$ cat src/rtl/int_ctrl_nest_pkg.sv
// Shared definitions for the nested interrupt controller: register map,
// controller states and STATUS field layout.
package int_ctrl_nest_pkg;

    localparam logic [2:0] REG_ENABLE  = 3'd0;
    localparam logic [2:0] REG_EDGE    = 3'd1;
    localparam logic [2:0] REG_PENDING = 3'd2;
    localparam logic [2:0] REG_PRIO    = 3'd3;
    localparam logic [2:0] REG_BASE    = 3'd4;
    localparam logic [2:0] REG_STATUS  = 3'd5;

    localparam int unsigned IDX_W   = 4;
    localparam int unsigned DEPTH_W = 4;

    localparam int unsigned STAT_CUR_LSB   = 0;
    localparam int unsigned STAT_DEPTH_LSB = 4;
    localparam int unsigned STAT_ASK_BIT   = 8;

    typedef enum logic [1:0] {
        IDLE  = 2'd0,
        REQ   = 2'd1,
        SERVE = 2'd2
    } state_t;

endpackage

$ cat src/rtl/int_ctrl_nest_prio_arb.sv
// Combinational priority arbiter: highest priority at or above the threshold
// wins, ties resolved towards the lowest channel index.
module int_prio_arb
    import int_ctrl_nest_pkg::*;
#(
    parameter int unsigned CHANNELS  = 8,
    parameter int unsigned PRIO_BITS = 2
) (
    input  logic [CHANNELS-1:0]           i_elig,
    input  logic [CHANNELS*PRIO_BITS-1:0] i_prio,
    input  logic [PRIO_BITS:0]            i_thresh,
    output logic [IDX_W-1:0]              o_idx,
    output logic                          o_valid
);

    logic                 w_found;
    logic [PRIO_BITS-1:0] w_best;
    logic [PRIO_BITS-1:0] w_p;
    logic [IDX_W-1:0]     w_idx;

    // i_thresh is (top-of-stack priority + 1), or 0 with an empty stack
    always_comb begin
        w_found = 1'b0;
        w_best  = '0;
        w_p     = '0;
        w_idx   = '0;
        for (int unsigned c = 0; c < CHANNELS; c++) begin
            w_p = i_prio[c*PRIO_BITS +: PRIO_BITS];
            if (i_elig[c] && ({1'b0, w_p} >= i_thresh) && (!w_found || (w_p > w_best))) begin
                w_found = 1'b1;
                w_best  = w_p;
                w_idx   = IDX_W'(c);
            end
        end
    end

    assign o_idx   = w_idx;
    assign o_valid = w_found;

endmodule

$ cat src/rtl/int_ctrl_nest.sv
// Nested interrupt controller: per-channel mask/mode/priority, one vector
// request towards the core, and an in-service stack for pre-emption.
module int_ctrl_nest
    import int_ctrl_nest_pkg::*;
#(
    parameter int unsigned CHANNELS   = 8,
    parameter int unsigned PRIO_BITS  = 2,
    parameter int unsigned NEST_DEPTH = 4,
    parameter int unsigned VEC_W      = 8
) (
    input  logic                clk,
    input  logic                rst_n,
    input  logic [CHANNELS-1:0] irq,
    output logic                int_ask,
    output logic [VEC_W-1:0]    int_num,
    input  logic                int_ack,
    input  logic                int_eoi,
    input  logic                cfg_we,
    input  logic [2:0]          cfg_addr,
    input  logic [31:0]         cfg_wdata,
    output logic [31:0]         cfg_rdata
);

    localparam int unsigned PW = CHANNELS * PRIO_BITS;

    state_t               r_state, w_state_nxt;
    logic [CHANNELS-1:0]  r_enable, r_edge, r_pending, r_irq_prev;
    logic [PW-1:0]        r_prio;
    logic [VEC_W-1:0]     r_base, r_num;
    logic [IDX_W-1:0]     r_chan;
    logic [IDX_W-1:0]     r_stack [NEST_DEPTH];
    logic [DEPTH_W-1:0]   r_depth;

    logic [CHANNELS-1:0]  w_onstack, w_elig, w_ack_clr, w_w1c, w_pend_nxt;
    logic [IDX_W-1:0]     w_top_chan, w_win_idx;
    logic [PRIO_BITS-1:0] w_top_prio;
    logic [PRIO_BITS:0]   w_thresh;
    logic                 w_win_valid, w_room, w_push, w_pop, w_latch;
    logic [31:0]          w_status;
    logic                 w_unused;

    // Only entries below the depth pointer are live; popped slots are stale
    always_comb begin
        w_top_chan = '0;
        w_onstack  = '0;
        for (int unsigned s = 0; s < NEST_DEPTH; s++) begin
            if (s < 32'(r_depth)) begin
                if (s + 1 == 32'(r_depth)) w_top_chan = r_stack[s];
                for (int unsigned c = 0; c < CHANNELS; c++) begin
                    if (r_stack[s] == IDX_W'(c)) w_onstack[c] = 1'b1;
                end
            end
        end
    end

    always_comb begin
        w_top_prio = '0;
        for (int unsigned c = 0; c < CHANNELS; c++) begin
            if (w_top_chan == IDX_W'(c)) w_top_prio = r_prio[c*PRIO_BITS +: PRIO_BITS];
        end
    end

    assign w_thresh = (r_depth == '0) ? '0 : ({1'b0, w_top_prio} + (PRIO_BITS+1)'(1));
    assign w_elig   = r_pending & r_enable & ~w_onstack;
    assign w_room   = 32'(r_depth) < NEST_DEPTH;

    int_prio_arb #(
        .CHANNELS  (CHANNELS),
        .PRIO_BITS (PRIO_BITS)
    ) u_arb (
        .i_elig   (w_elig),
        .i_prio   (r_prio),
        .i_thresh (w_thresh),
        .o_idx    (w_win_idx),
        .o_valid  (w_win_valid)
    );

    always_comb begin
        w_state_nxt = r_state;
        w_push      = 1'b0;
        w_pop       = 1'b0;
        w_latch     = 1'b0;
        case (r_state)
            IDLE: begin
                if (w_win_valid && w_room) begin
                    w_state_nxt = REQ;
                    w_latch     = 1'b1;
                end
            end
            REQ: begin
                if (int_ack) begin
                    w_push      = 1'b1;
                    w_state_nxt = SERVE;
                end
            end
            SERVE: begin
                // An eoi retires the top level before any new arbitration
                if (int_eoi) begin
                    w_pop = 1'b1;
                    if (r_depth == DEPTH_W'(1)) w_state_nxt = IDLE;
                end else if (w_win_valid && w_room) begin
                    w_state_nxt = REQ;
                    w_latch     = 1'b1;
                end
            end
            default: w_state_nxt = IDLE;
        endcase
    end

    always_ff @(posedge clk or negedge rst_n) begin
        if (!rst_n) r_state <= IDLE;
        else        r_state <= w_state_nxt;
    end

    assign int_ask = (r_state == REQ);
    assign int_num = r_num;

    always_comb begin
        w_ack_clr = '0;
        for (int unsigned c = 0; c < CHANNELS; c++) begin
            w_ack_clr[c] = w_push && (r_chan == IDX_W'(c));
        end
    end

    assign w_w1c = (cfg_we && (cfg_addr == REG_PENDING)) ? cfg_wdata[CHANNELS-1:0] : '0;
    // Edge channels: a fresh rising edge beats any clear in the same cycle
    assign w_pend_nxt = (~r_edge & irq)
                      | (r_edge & ((irq & ~r_irq_prev) | (r_pending & ~(w_ack_clr | w_w1c))));

    always_ff @(posedge clk or negedge rst_n) begin
        if (!rst_n) begin
            r_enable   <= '0;
            r_edge     <= '0;
            r_pending  <= '0;
            r_irq_prev <= '0;
            r_prio     <= '0;
            r_base     <= '0;
            r_num      <= '0;
            r_chan     <= '0;
            r_depth    <= '0;
            for (int unsigned s = 0; s < NEST_DEPTH; s++) r_stack[s] <= '0;
        end else begin
            r_irq_prev <= irq;
            r_pending  <= w_pend_nxt;
            if (cfg_we) begin
                case (cfg_addr)
                    REG_ENABLE: r_enable <= cfg_wdata[CHANNELS-1:0];
                    REG_EDGE:   r_edge   <= cfg_wdata[CHANNELS-1:0];
                    REG_PRIO:   r_prio   <= cfg_wdata[PW-1:0];
                    REG_BASE:   r_base   <= cfg_wdata[VEC_W-1:0];
                    default: ;
                endcase
            end
            if (w_latch) begin
                r_chan <= w_win_idx;
                r_num  <= r_base + VEC_W'(w_win_idx);
            end
            if (w_push) begin
                for (int unsigned s = 0; s < NEST_DEPTH; s++) begin
                    if (32'(r_depth) == s) r_stack[s] <= r_chan;
                end
                r_depth <= r_depth + DEPTH_W'(1);
            end else if (w_pop) begin
                r_depth <= r_depth - DEPTH_W'(1);
            end
        end
    end

    always_comb begin
        w_status = '0;
        w_status[STAT_CUR_LSB +: IDX_W]     = w_top_chan;
        w_status[STAT_DEPTH_LSB +: DEPTH_W] = r_depth;
        w_status[STAT_ASK_BIT]              = int_ask;
    end

    always_comb begin
        cfg_rdata = '0;
        case (cfg_addr)
            REG_ENABLE:  cfg_rdata[CHANNELS-1:0] = r_enable;
            REG_EDGE:    cfg_rdata[CHANNELS-1:0] = r_edge;
            REG_PENDING: cfg_rdata[CHANNELS-1:0] = r_pending;
            REG_PRIO:    cfg_rdata[PW-1:0]       = r_prio;
            REG_BASE:    cfg_rdata[VEC_W-1:0]    = r_base;
            REG_STATUS:  cfg_rdata               = w_status;
            default: ;
        endcase
    end

    assign w_unused = ^cfg_wdata;

endmodule
$ cat config.mk
export PLATFORM = asap7
export DESIGN_NAME = int_ctrl_nest
export DESIGN_NICKNAME = d
export VERILOG_FILES = /design/src/rtl/int_ctrl_nest_pkg.sv /design/src/rtl/int_ctrl_nest_prio_arb.sv /design/src/rtl/int_ctrl_nest.sv
export SDC_FILE = /design/constraint.sdc
export NUM_CORES = 1
export LEC_CHECK = 0
export BUFFER_PORTS_ARGS = -buffer_cell BUFx2_ASAP7_75t_R
export CORE_UTILIZATION = 60
export CORNER = WC
export DETAILED_ROUTE_END_ITERATION = 10
export PLACE_DENSITY = 0.83
export SYNTH_ARGS = -nofsm -noshare
export SYNTH_HDL_FRONTEND = slang
export SYNTH_HIERARCHICAL = 1
export SYNTH_MINIMUM_KEEP_SIZE = 0
export SYNTH_SLANG_ARGS = --single-unit
$ cat constraint.sdc
# times in ps, capacitances in fF
create_clock -name clk -period 2100 [get_ports clk]
set_input_delay 420 -clock clk [delete_from_list [all_inputs] [get_ports clk]]
set_output_delay 420 -clock clk [all_outputs]
set_load 2 [all_outputs]
Word level (Yosys, flattened, before mapping)

Cells that the tools add are included.

Add/subtract/negate cells: 4
$lt $le $gt $ge: 20
Equal/unequal tests: 58
Mux-type cells: 92
Bitwise gates (word level): 13
Reductions and logical operators: 58

Operators with widths:

| kind               | number |
|---|---|
| $eq 4x3->1 const B | 24 |
| $eq 4x2->1 const B | 14 |
| $and 8x8->8        | 6 |
| $pmux 8 s6         | 1 |
| $mux 1             | 47 |
| $mux 2             | 21 |
| $mux 4             | 10 |
| $mux 8             | 5 |
| $not 8->8          | 4 |
| $eq 4x1->1 const B | 7 |
| $logic_not 4->1    | 7 |
| $logic_and 1x1->1  | 25 |
| $ge 2x3->1         | 8 |
| $or 8x8->8         | 3 |
| $reduce_and 2->1   | 9 |
| $pmux 8 s2         | 1 |
| $mux 3             | 5 |
| $gt 2x2->1         | 7 |
| $add 8x4->8        | 1 |
| $eq 2x4->1 const A | 2 |
| $lt 1x4->1 const A | 2 |
| $lt 2x4->1 const A | 2 |
| $logic_not 1->1    | 7 |
| $logic_or 1x1->1   | 7 |
| other kinds (18)   | 20 |

Flip-flop bits (word level): 90
Input port bits: 48
Output and inout bits: 41
Logic and storage cells: 259

Logic depth before layout (Yosys ltp)

Gate-level depths: netlist of run 1.

Depth in word-level cells: 55
Depth in mapped cells: 36
Depth with buffers taken out: 32

By module

The synthesis of run 1 kept the hierarchy.

By module, submodules not included:

| module        | times used | cells an instance | area an instance (sq um) | sequential area each (sq um) |
|---|---|---|---|---|
| int_ctrl_nest | 1          | 594               | 80.773                   | 34.117 |
| int_prio_arb  | 1          | 161               | 17.423                   | 0.000 |

Worst setup path before layout of run 1

Ideal clock, no wire load.

Path kind: register -> register
From: register r_depth[1]
To: register r_num[7] (netlist: int_num[7])
Setup time: 34.7 ps
Arrival time: 1494.1 ps
Required time: 2065.3 ps
Slack: 571.2 ps
Stages on the path, launching flop included: 36
Buffers on the path: 3
Period minus slack after synthesis: 1528.8 ps
Cell sequence: DFFASRHQNx1 BUFx3 NOR2x2 NAND2x1 OA22x2 OA211x2 AO211x2 AO221x1 NAND2x1 OA211x2 BUFx2 BUFx6f INVx3 AND2x2 OA211x2 AO22x2 AOI221x1 AO211x2 AND3x1 AO211x2 AO211x2 OA221x2 AO31x2 AO221x1 AO21x2 OAI21x1 AND2x2 FAx1 INVx1 FAx1 INVx1 FAx1 OR3x1 NOR2x1 XNOR2x2 AO21x1

Elaborated cells between the ends (all ways): 137
Classes of those cells: add/sub (2); order compare (20); eq/ne (11); mux (70); bitwise (2); reduce/logical (32)

RTL lines:

| what                                                                | RTL line                     | text |
|---|---|---|
| start, declared                                                     | int_ctrl_nest.sv:32          | `logic [DEPTH_W-1:0] r_depth;` |
| start signal, assigned                                              | int_ctrl_nest.sv:162         | `r_depth <= r_depth + DEPTH_W'(1);` |
| start signal, assigned                                              | int_ctrl_nest.sv:164         | `r_depth <= r_depth - DEPTH_W'(1);` |
| parallel branches: the longest is 19 deep, another holds $lt 1x4->1 | -                            |  |
| $mux 3 *                                                            | int_ctrl_nest.sv:63          | `assign w_thresh = (r_depth == '0) ? '0 : ({1'b0, w_top_prio} + (PRIO_BITS+1)'(1));` |
| named net w_thresh[2]                                               | int_ctrl_nest.sv:37          | `logic [PRIO_BITS:0] w_thresh;` |
| $ge 2x3->1                                                          | int_ctrl_nest_prio_arb.sv:29 | `if (i_elig[c] && ({1'b0, w_p} >= i_thresh) && (!w_found \|\| (w_p > w_best))) begin` |
| $logic_and 1x1->1                                                   | int_ctrl_nest_prio_arb.sv:29 |  |
| $mux 2 / $mux 1 (equally long branches)                             | int_ctrl_nest_prio_arb.sv:29 |  |
| $gt 2x2->1 / $logic_not 1->1 (equally long branches)                | int_ctrl_nest_prio_arb.sv:29 |  |
| $logic_or 1x1->1                                                    | int_ctrl_nest_prio_arb.sv:29 |  |
| [20 not listed]                                                     | -                            |  |
| $logic_and 1x1->1                                                   | int_ctrl_nest_prio_arb.sv:29 |  |
| $mux 2 / $mux 1 (equally long branches)                             | int_ctrl_nest_prio_arb.sv:29 |  |
| $gt 2x2->1 / $logic_not 1->1 (equally long branches)                | int_ctrl_nest_prio_arb.sv:29 |  |
| $logic_or 1x1->1                                                    | int_ctrl_nest_prio_arb.sv:29 |  |
| $logic_and 1x1->1                                                   | int_ctrl_nest_prio_arb.sv:29 |  |
| $mux 3 *                                                            | int_ctrl_nest_prio_arb.sv:29 |  |
| named net w_win_idx[0]                                              | int_ctrl_nest.sv:35          | `logic [IDX_W-1:0] w_top_chan, w_win_idx;` |
| $add 8x4->8 *                                                       | int_ctrl_nest.sv:156         | `r_num <= r_base + VEC_W'(w_win_idx);` |
| end signal, assigned                                                | int_ctrl_nest.sv:156         |  |
| end, declared                                                       | int_ctrl_nest.sv:29          | `logic [VEC_W-1:0] r_base, r_num;` |

Mark *: on every way through the listed nets, which the timed path passes.
A chain may end at the register's enable or synchronous reset.

Worst setup path in the final report of run 1

Ends and elaborated chain as after synthesis.

==> metrics.txt, run 1 <==
GR Overflow Total=0; FMAX=585.2 MHz; WL/cell=2.272 um; share of post-route cells with drive strength above 1=29.75%; Async SR Flop Fraction=100.0%; CTS tree=done; Setup Viol. Count Final=0; core area=161.7 sq um; number of remaining DRC errors=0; Diodes inserted=0; CTS resizes=0; Clock Latency Late Sink=97 ps; Tot GR Track Use=12.58%; top cell type by total area after synthesis=DFFASRHQNx1; total wire length=2222 um; worst setup margin=391.2 ps; Final Instance Area=107.5 sq um; Via density=7.889; DRT antenna net count=0; gpl congestion=0.6054; htree depth=3; sequential share of the synthesized area=34.74%; Min-Delay Path Class=reg2reg; normalized max-slew margin=28.59%; M3 WL=1189 um; power density cells=1204 mW/mm^2; Die W=14.79 um; Clock Sinks=90; type of origin of the critical path=flop; clk buf depth=2; power consumption=0.0001294 W; Netlist Area Pre-Place=98.20 sq um; global-route wire length before repair=3441 um; I/O pin cnt=89; Setup Buffers After CTS=0; CP Capture Type=flop; slowest stage delay, CP=179 ps; FF-to-FF setup slack=391 ps; Nets=930; Critical-path top delay cell=DFFASRHQNx1; cts hold-fix bufs=0; CTS Buf Count=9; initial drt markers=214; Netlist cell types=51; status=completed; Worst Path Required=2171 ps; Reg clk slew, reported paths=42 ps; Final Hold Vio Count=0; ranking of synthesized cells by area=DFFASRHQNx1 (35%), AO21x1 (6.7%), OA21x2 (6.2%); area growth from synthesis to layout=9.459%; Rows=47; Core Util, Final=66.46%; initial core utilization=60.72%; Chip Height=14.79 um; Main synth FF type=DFFASRHQNx1; TNS Setup=0 ps; Arr. time, crit path=1779 ps; via count=7715; M4 wire length=284 um; die area=218.8 sq um; #FFs+latches synth=90; worst-path maximum fanout=12; vias in the first global route=6964; most frequent cells in the layout=INVx1 (90), DFFASRHQNx1 (90), TIEHIx1 (90); placed inst area=105.6 sq um; crit path kind=reg2reg; Max-Cap Viols=0; min Tclk post-route=1709 ps; syn_area_per_cell=0.1301 sq um; Ys Warns=33; clock root buffer=BUFx4; Syn Inst Count=755; largest net degree at the start of global routing=59; Initial DRT Pass Iterations=4; Final Max Tran Viols=0; unrepaired setup endpoints after global routing=no; Yosys top cell area share=34.74%; Least-Margin Pin Slew=228.5 ps; leakage=1059 nW; post-route clock period utilization=81.37%; DP Worst Slack=412.9 ps; WL M2=683 um; Setup Skew=6.798 ps; Port Buffers=56; VDD IR max=0.0003715 V; detailed placer's ending HPWL=1759 um
power breakdown:
group,internal [W],leakage (nW),switching (W),total (W)
Sequential,0.0000362,206,0.00000642,0.0000429
Clock,0.0000113,33.0,0.0000137,0.0000251
Combinational,0.0000286,820,0.0000320,0.0000615
Total,0.0000761,1060,0.0000522,0.000129
flip-flops by register name, indices dropped and copies added (netlist names):
register / cells
r_chan: 4
r_prio: 16
r_state: 2
r_stack: 16
r_base: 8
r_pending: 8
r_irq_prev: 8
r_enable: 8
r_edge: 8
r_depth: 4
int_num: 8
stage by stage:
step / cells / hold WS (ps)
floorplan: 859 / 91.77
global placement: 962 / 96.84
detailed placement: 962 / 97.10
CTS: 978 / 96.23
global route: 978 / 101.7
finish: 978 / 95.85
kinds of logic after synthesis:
family | share of synthesized area [%]
compound gates | 29.98
xor+xnor | 1.143
fa+ha+maj | 1.559
buf+inv | 8.582
flops | 34.74
other cells | 0.1336
simple gates | 23.86
critical path, delay by kind of cell (launching register included):
| family | cells | cell delay (ps) |
|---|---|---|
| AOI/OAI and AO/OA | 16 | 776 |
| xor gates and xnor gates | 1 | 48 |
| adders and majority gates | 3 | 131 |
| buffers and inverters | 4 | 156 |
| DFF | 1 | 179 |
| and+or+nand+nor | 7 | 381 |
per-layer routing:
layer,vias to the layer above,share of wire (%),GRT usage (%)
M1,2763,-,-
M2,4194,31,27.20
M3,683,54,27.94
M4,75,13,2.769
M5,0,2.9,2.902
M6,0,0,0
M7,-,0,0
synthesized netlist by cell type, types with 8 or more instances:
cell type and instances:
AND4x1 9, AND3x1 25, OAI21x1 19, OA211x2 14
AOI211x1 14, AND2x2 38, DFFASRHQNx1 90, OR2x2 11
AO21x1 75, OA22x2 8, OA21x2 60, OR3x1 58
INVx1 90, NAND2x1 49, NOR2x1 48, BUFx2 42
cell type report:
cell class | count | area (sq um)
Timing Repair Buffer | 58 | 4.257
Fill cell | 836 | 54.24
Multi-Input combinational cell | 519 | 55.52
Clock inverter | 4 | 0.3791
Tie cell | 107 | 4.680
Inverter | 94 | 4.287
Tap cell | 94 | 2.741
Clock buffer | 12 | 1.502
Sequential cell | 90 | 34.12
final timing paths:
path / startpoint / end / cells past startpoint
max: r_depth[1] / int_num[7] / 31
min: r_irq_prev[4] / r_pending[4] / 2
max reg2reg: r_depth[1] / int_num[7] / 31
min reg2reg: r_irq_prev[4] / r_pending[4] / 2
max in group asynchronous: rst_n / r_prio[11] / 2
min in group asynchronous: rst_n / int_num[5] / 1
Note: power is estimated with default switching activity, not from simulation.
==> run 2, diff against run 1 <==
--- a/config.mk
+++ b/config.mk
@@ -5,6 +5,7 @@
 export SDC_FILE = /design/constraint.sdc
 export NUM_CORES = 1
 export LEC_CHECK = 0
+export ABC_AREA = 1
 export BUFFER_PORTS_ARGS = -buffer_cell BUFx2_ASAP7_75t_R
 export CORE_UTILIZATION = 60
 export CORNER = WC
==> constraint.sdc (replaced) <==
# times in ps, capacitances in fF
create_clock -name clk -period 1647 [get_ports clk]
set_input_delay 329.4 -clock clk [delete_from_list [all_inputs] [get_ports clk]]
set_output_delay 329.4 -clock clk [all_outputs]
set_load 2 [all_outputs]
==> run 2 against run 1 <==
The flow now finishes with violations (setup timing). Clock-buffer cell count decreased by 2. Critical path depth increased by 24. Non-clock buffer count increased by 174. Flip-flop and latch count unchanged. Via count increased by 18%. Clock skew increased by 0.57 ps. Sequential power increased by 63%. Setup slack got worse by 570 ps. Global-route usage increased by 0.46 points. Largest cell class unchanged. Power increased to 2.5 times the previous value. Routed wire length increased by 15%.
==> metrics.txt, run 2 <==
Die W=15.41 um (+4.2%); Netlist cell types=42 (-18%); M4 wire length=331 um (+17%); reg-to-reg startpoint=r_depth[3]; Least-Margin Pin Slew=268.5 ps (+40.00 ps); post-route clock period utilization=110.9% (+30 points); CTS Buf Count=9 (unchanged); Clock Latency Late Sink=99 ps (+2 ps); worst-path maximum fanout=8 (-4); Nets=1251 (+35%); worst setup margin=-179.2 ps (-570.5 ps); Max-Cap Viols=0 (unchanged); Via density=6.992 (-11%); WL M2=796 um (+17%); fillers=872 (+4.3%); synth cell count leaders=INVx1 (135), NOR2x1 (118), NAND2x1 (99); power consumption=0.0003278 W (+150%); largest net degree at the start of global routing=62 (+5.1%); DP Worst Slack=-198.4 ps (-611.3 ps); Async SR Flop Fraction=100.0% (unchanged); clk buf depth=2 (unchanged); DRT antenna net count=0 (unchanged); detailed placer's ending HPWL=2009 um (+14%); Rows=49 (+4.3%); type of origin of the critical path=flop; power density cells=2473 mW/mm^2 (+110%); syn_area_per_cell=0.1206 sq um (-7.3%); status=finished, violations left; Setup Skew=7.365 ps (+0.5670 ps); Clock Sinks=90 (unchanged); WL/cell=1.955 um (-14%); Initial DRT Pass Iterations=6 (+2); normalized max-slew margin=16.08% (-13 points); FMAX=547.6 MHz (-6.4%); commonest non-fill, non-tap cell in the layout=BUFx2; slowest stage delay, CP=127 ps (-52 ps); number of remaining DRC errors=0 (unchanged); Final Max Tran Viols=0 (unchanged); ranking of synthesized cells by area=DFFASRHQNx1 (32%), NOR2x1 (9.6%), NAND2x1 (8.0%); CP Capture Type=flop; Ys Warns=33 (unchanged); share of post-route cells with drive strength above 1=29.05% (-0.71 points); Syn Inst Count=895 (+19%); GR Overflow Total=0 (unchanged); #FFs+latches synth=90 (unchanged); Final Hold Vio Count=0 (unchanged); total wire length=2548 um (+15%); most frequent cells in the layout=BUFx2 (194), INVx1 (133), NOR2x1 (117); Yosys top cell area share=31.62% (-3.1 points); VDD IR max=0.0008935 V (+140%); area growth from synthesis to layout=22.85%; vias in the first global route=8324 (+20%); M3 WL=1371 um (+15%); initial core utilization=61.15% (+0.43 points); CTS tree=done; Largest regs=r_prio x16, r_stack x16; failing checks=setup timing; Chip Height=15.41 um (+4.2%); Tot GR Track Use=13.04% (+0.46 points); Min-Delay Path Class=reg2reg; I/O pin cnt=89 (unchanged); Worst Path Required=1725 ps (-446 ps); unrepaired setup endpoints after global routing=yes; Diodes inserted=0 (unchanged); initial drt markers=248 (+16%); sequential share of the synthesized area=31.62% (-3.1 points); htree depth=3 (unchanged); gpl congestion=0.6013 (-0.68%); via count=9111 (+18%); leakage=1427 nW (+35%); cts hold-fix bufs=0 (unchanged); Top Metal Used=M6; startpoint of the worst hold path=int_num[7]; clock root buffer=BUFx4; crit path kind=reg2reg; Arr. time, crit path=1904 ps (+125 ps); Main synth FF type=DFFASRHQNx1; Netlist Area Pre-Place=107.9 sq um (+9.9%); Setup crit start=r_depth[3]; min Tclk post-route=1826 ps (+117.5 ps); top cell type by total area after synthesis=DFFASRHQNx1; global-route wire length before repair=4073 um (+18%); most frequent cell after synthesis=INVx1; Setup Viol. Count Final=14 (+14); Critical-path top delay cell=DFFASRHQNx1; die area=237.5 sq um (+8.5%); core area=176.5 sq um (+9.1%); Port Buffers=56 (unchanged); Reg clk slew, reported paths=46 ps (+5 ps)
run 2: cell count changes after synthesis, sizes merged, moves of 12 or more:
cell,delta
NOR2,+80
NAND2,+59
INV,+50
OA21,-48
AOI21,+29
NAND3,+20
OAI21,+19
OR3,-19
NOR3,+17
AND2,-15
AO21,+14
AOI211,-12
OR2,-12
run 2: logic make-up after synthesis:
logic type	Yosys count	synth area share, %
compound gates	214	20.97
xor+xnor	6	0.8918
fa+ha+maj	4	0.6891
buf+inv	187	9.431
flops	90	31.62
other cells	3	0.1216
simple gates	391	36.28
run 2: per-stage QoR:
stage / std cells / instance area [sq um] / hold WS (ps) / TNS (ps) / utilization [%]
floorplan: 999 / 112.5 / 79.58 / -941.3 / -
global placement: 1246 / 126.4 / 84.38 / -856.7 / 71.65
detailed placement: 1246 / 126.4 / 83.95 / -1320 / 71.65
CTS: 1296 / 131.7 / 83.75 / -1246 / 74.64
global route: 1303 / 132.6 / 87.76 / -2253 / 75.12
finish: 1303 / 132.6 / 86.52 / -1220 / 75.12
run 2: area by class of cell:
class | instances | area [sq um] | share of cell area, %
well taps | 98 | 2.858 | 2.156
clock inverters | 6 | 1.006 | 0.7589
inverters | 144 | 6.619 | 4.993
flip-flops and latches | 90 | 34.12 | 25.74
repair inverters | 1 | 0.05832 | 0.04399
multi-input cells | 615 | 64.06 | 48.33
tie cells | 107 | 4.680 | 3.531
clock buffers | 10 | 0.9914 | 0.7479
repair buffers | 232 | 18.17 | 13.70
run 2: power by group:
group          internal (W)  switching [W]  leakage (nW)
sequential        0.0000595      0.0000103           201
combinational     0.0000992       0.000128          1200
clock             0.0000101      0.0000195          25.6
total              0.000169       0.000158          1430
run 2: metal layers:
metal,track usage [%],vias to the layer above
M2,29.08,4865
M7,0,-
M6,0,0
M3,29.00,762
M5,1.864,2
M1,-,3425
M4,3.000,57
run 2: path summary, 6_finish.rpt:
check,to,slack [ps],depth (start not counted)
max in group asynchronous,r_pending[5],1145,2
worst min register to register,int_num[7],87,1
worst max-delay path,int_num[5],-179,55
min in group asynchronous,r_stack[7],257,1
worst max register to register,int_num[5],-179,55
worst min-delay path,int_num[7],87,1
run 2: worst max-delay path, delay by kind of cell (launching register included):
kind,cells,cell delay [ps]
AO/OA/AOI/OAI,19,542
XOR/XNOR,1,55
AND/OR/NAND/NOR,24,703
flip-flops,1,127
adder cells (fa/ha/maj),3,120
buffers and inverters,8,248
run 2: timing repair:
item | in CTS | in global routing
endpoints found under the setup margin | 13 | 14
resized for setup | 17 | 7
pin swaps | 17 | 13
gates cloned | 2 | 0
setup buffers | 32 | 7
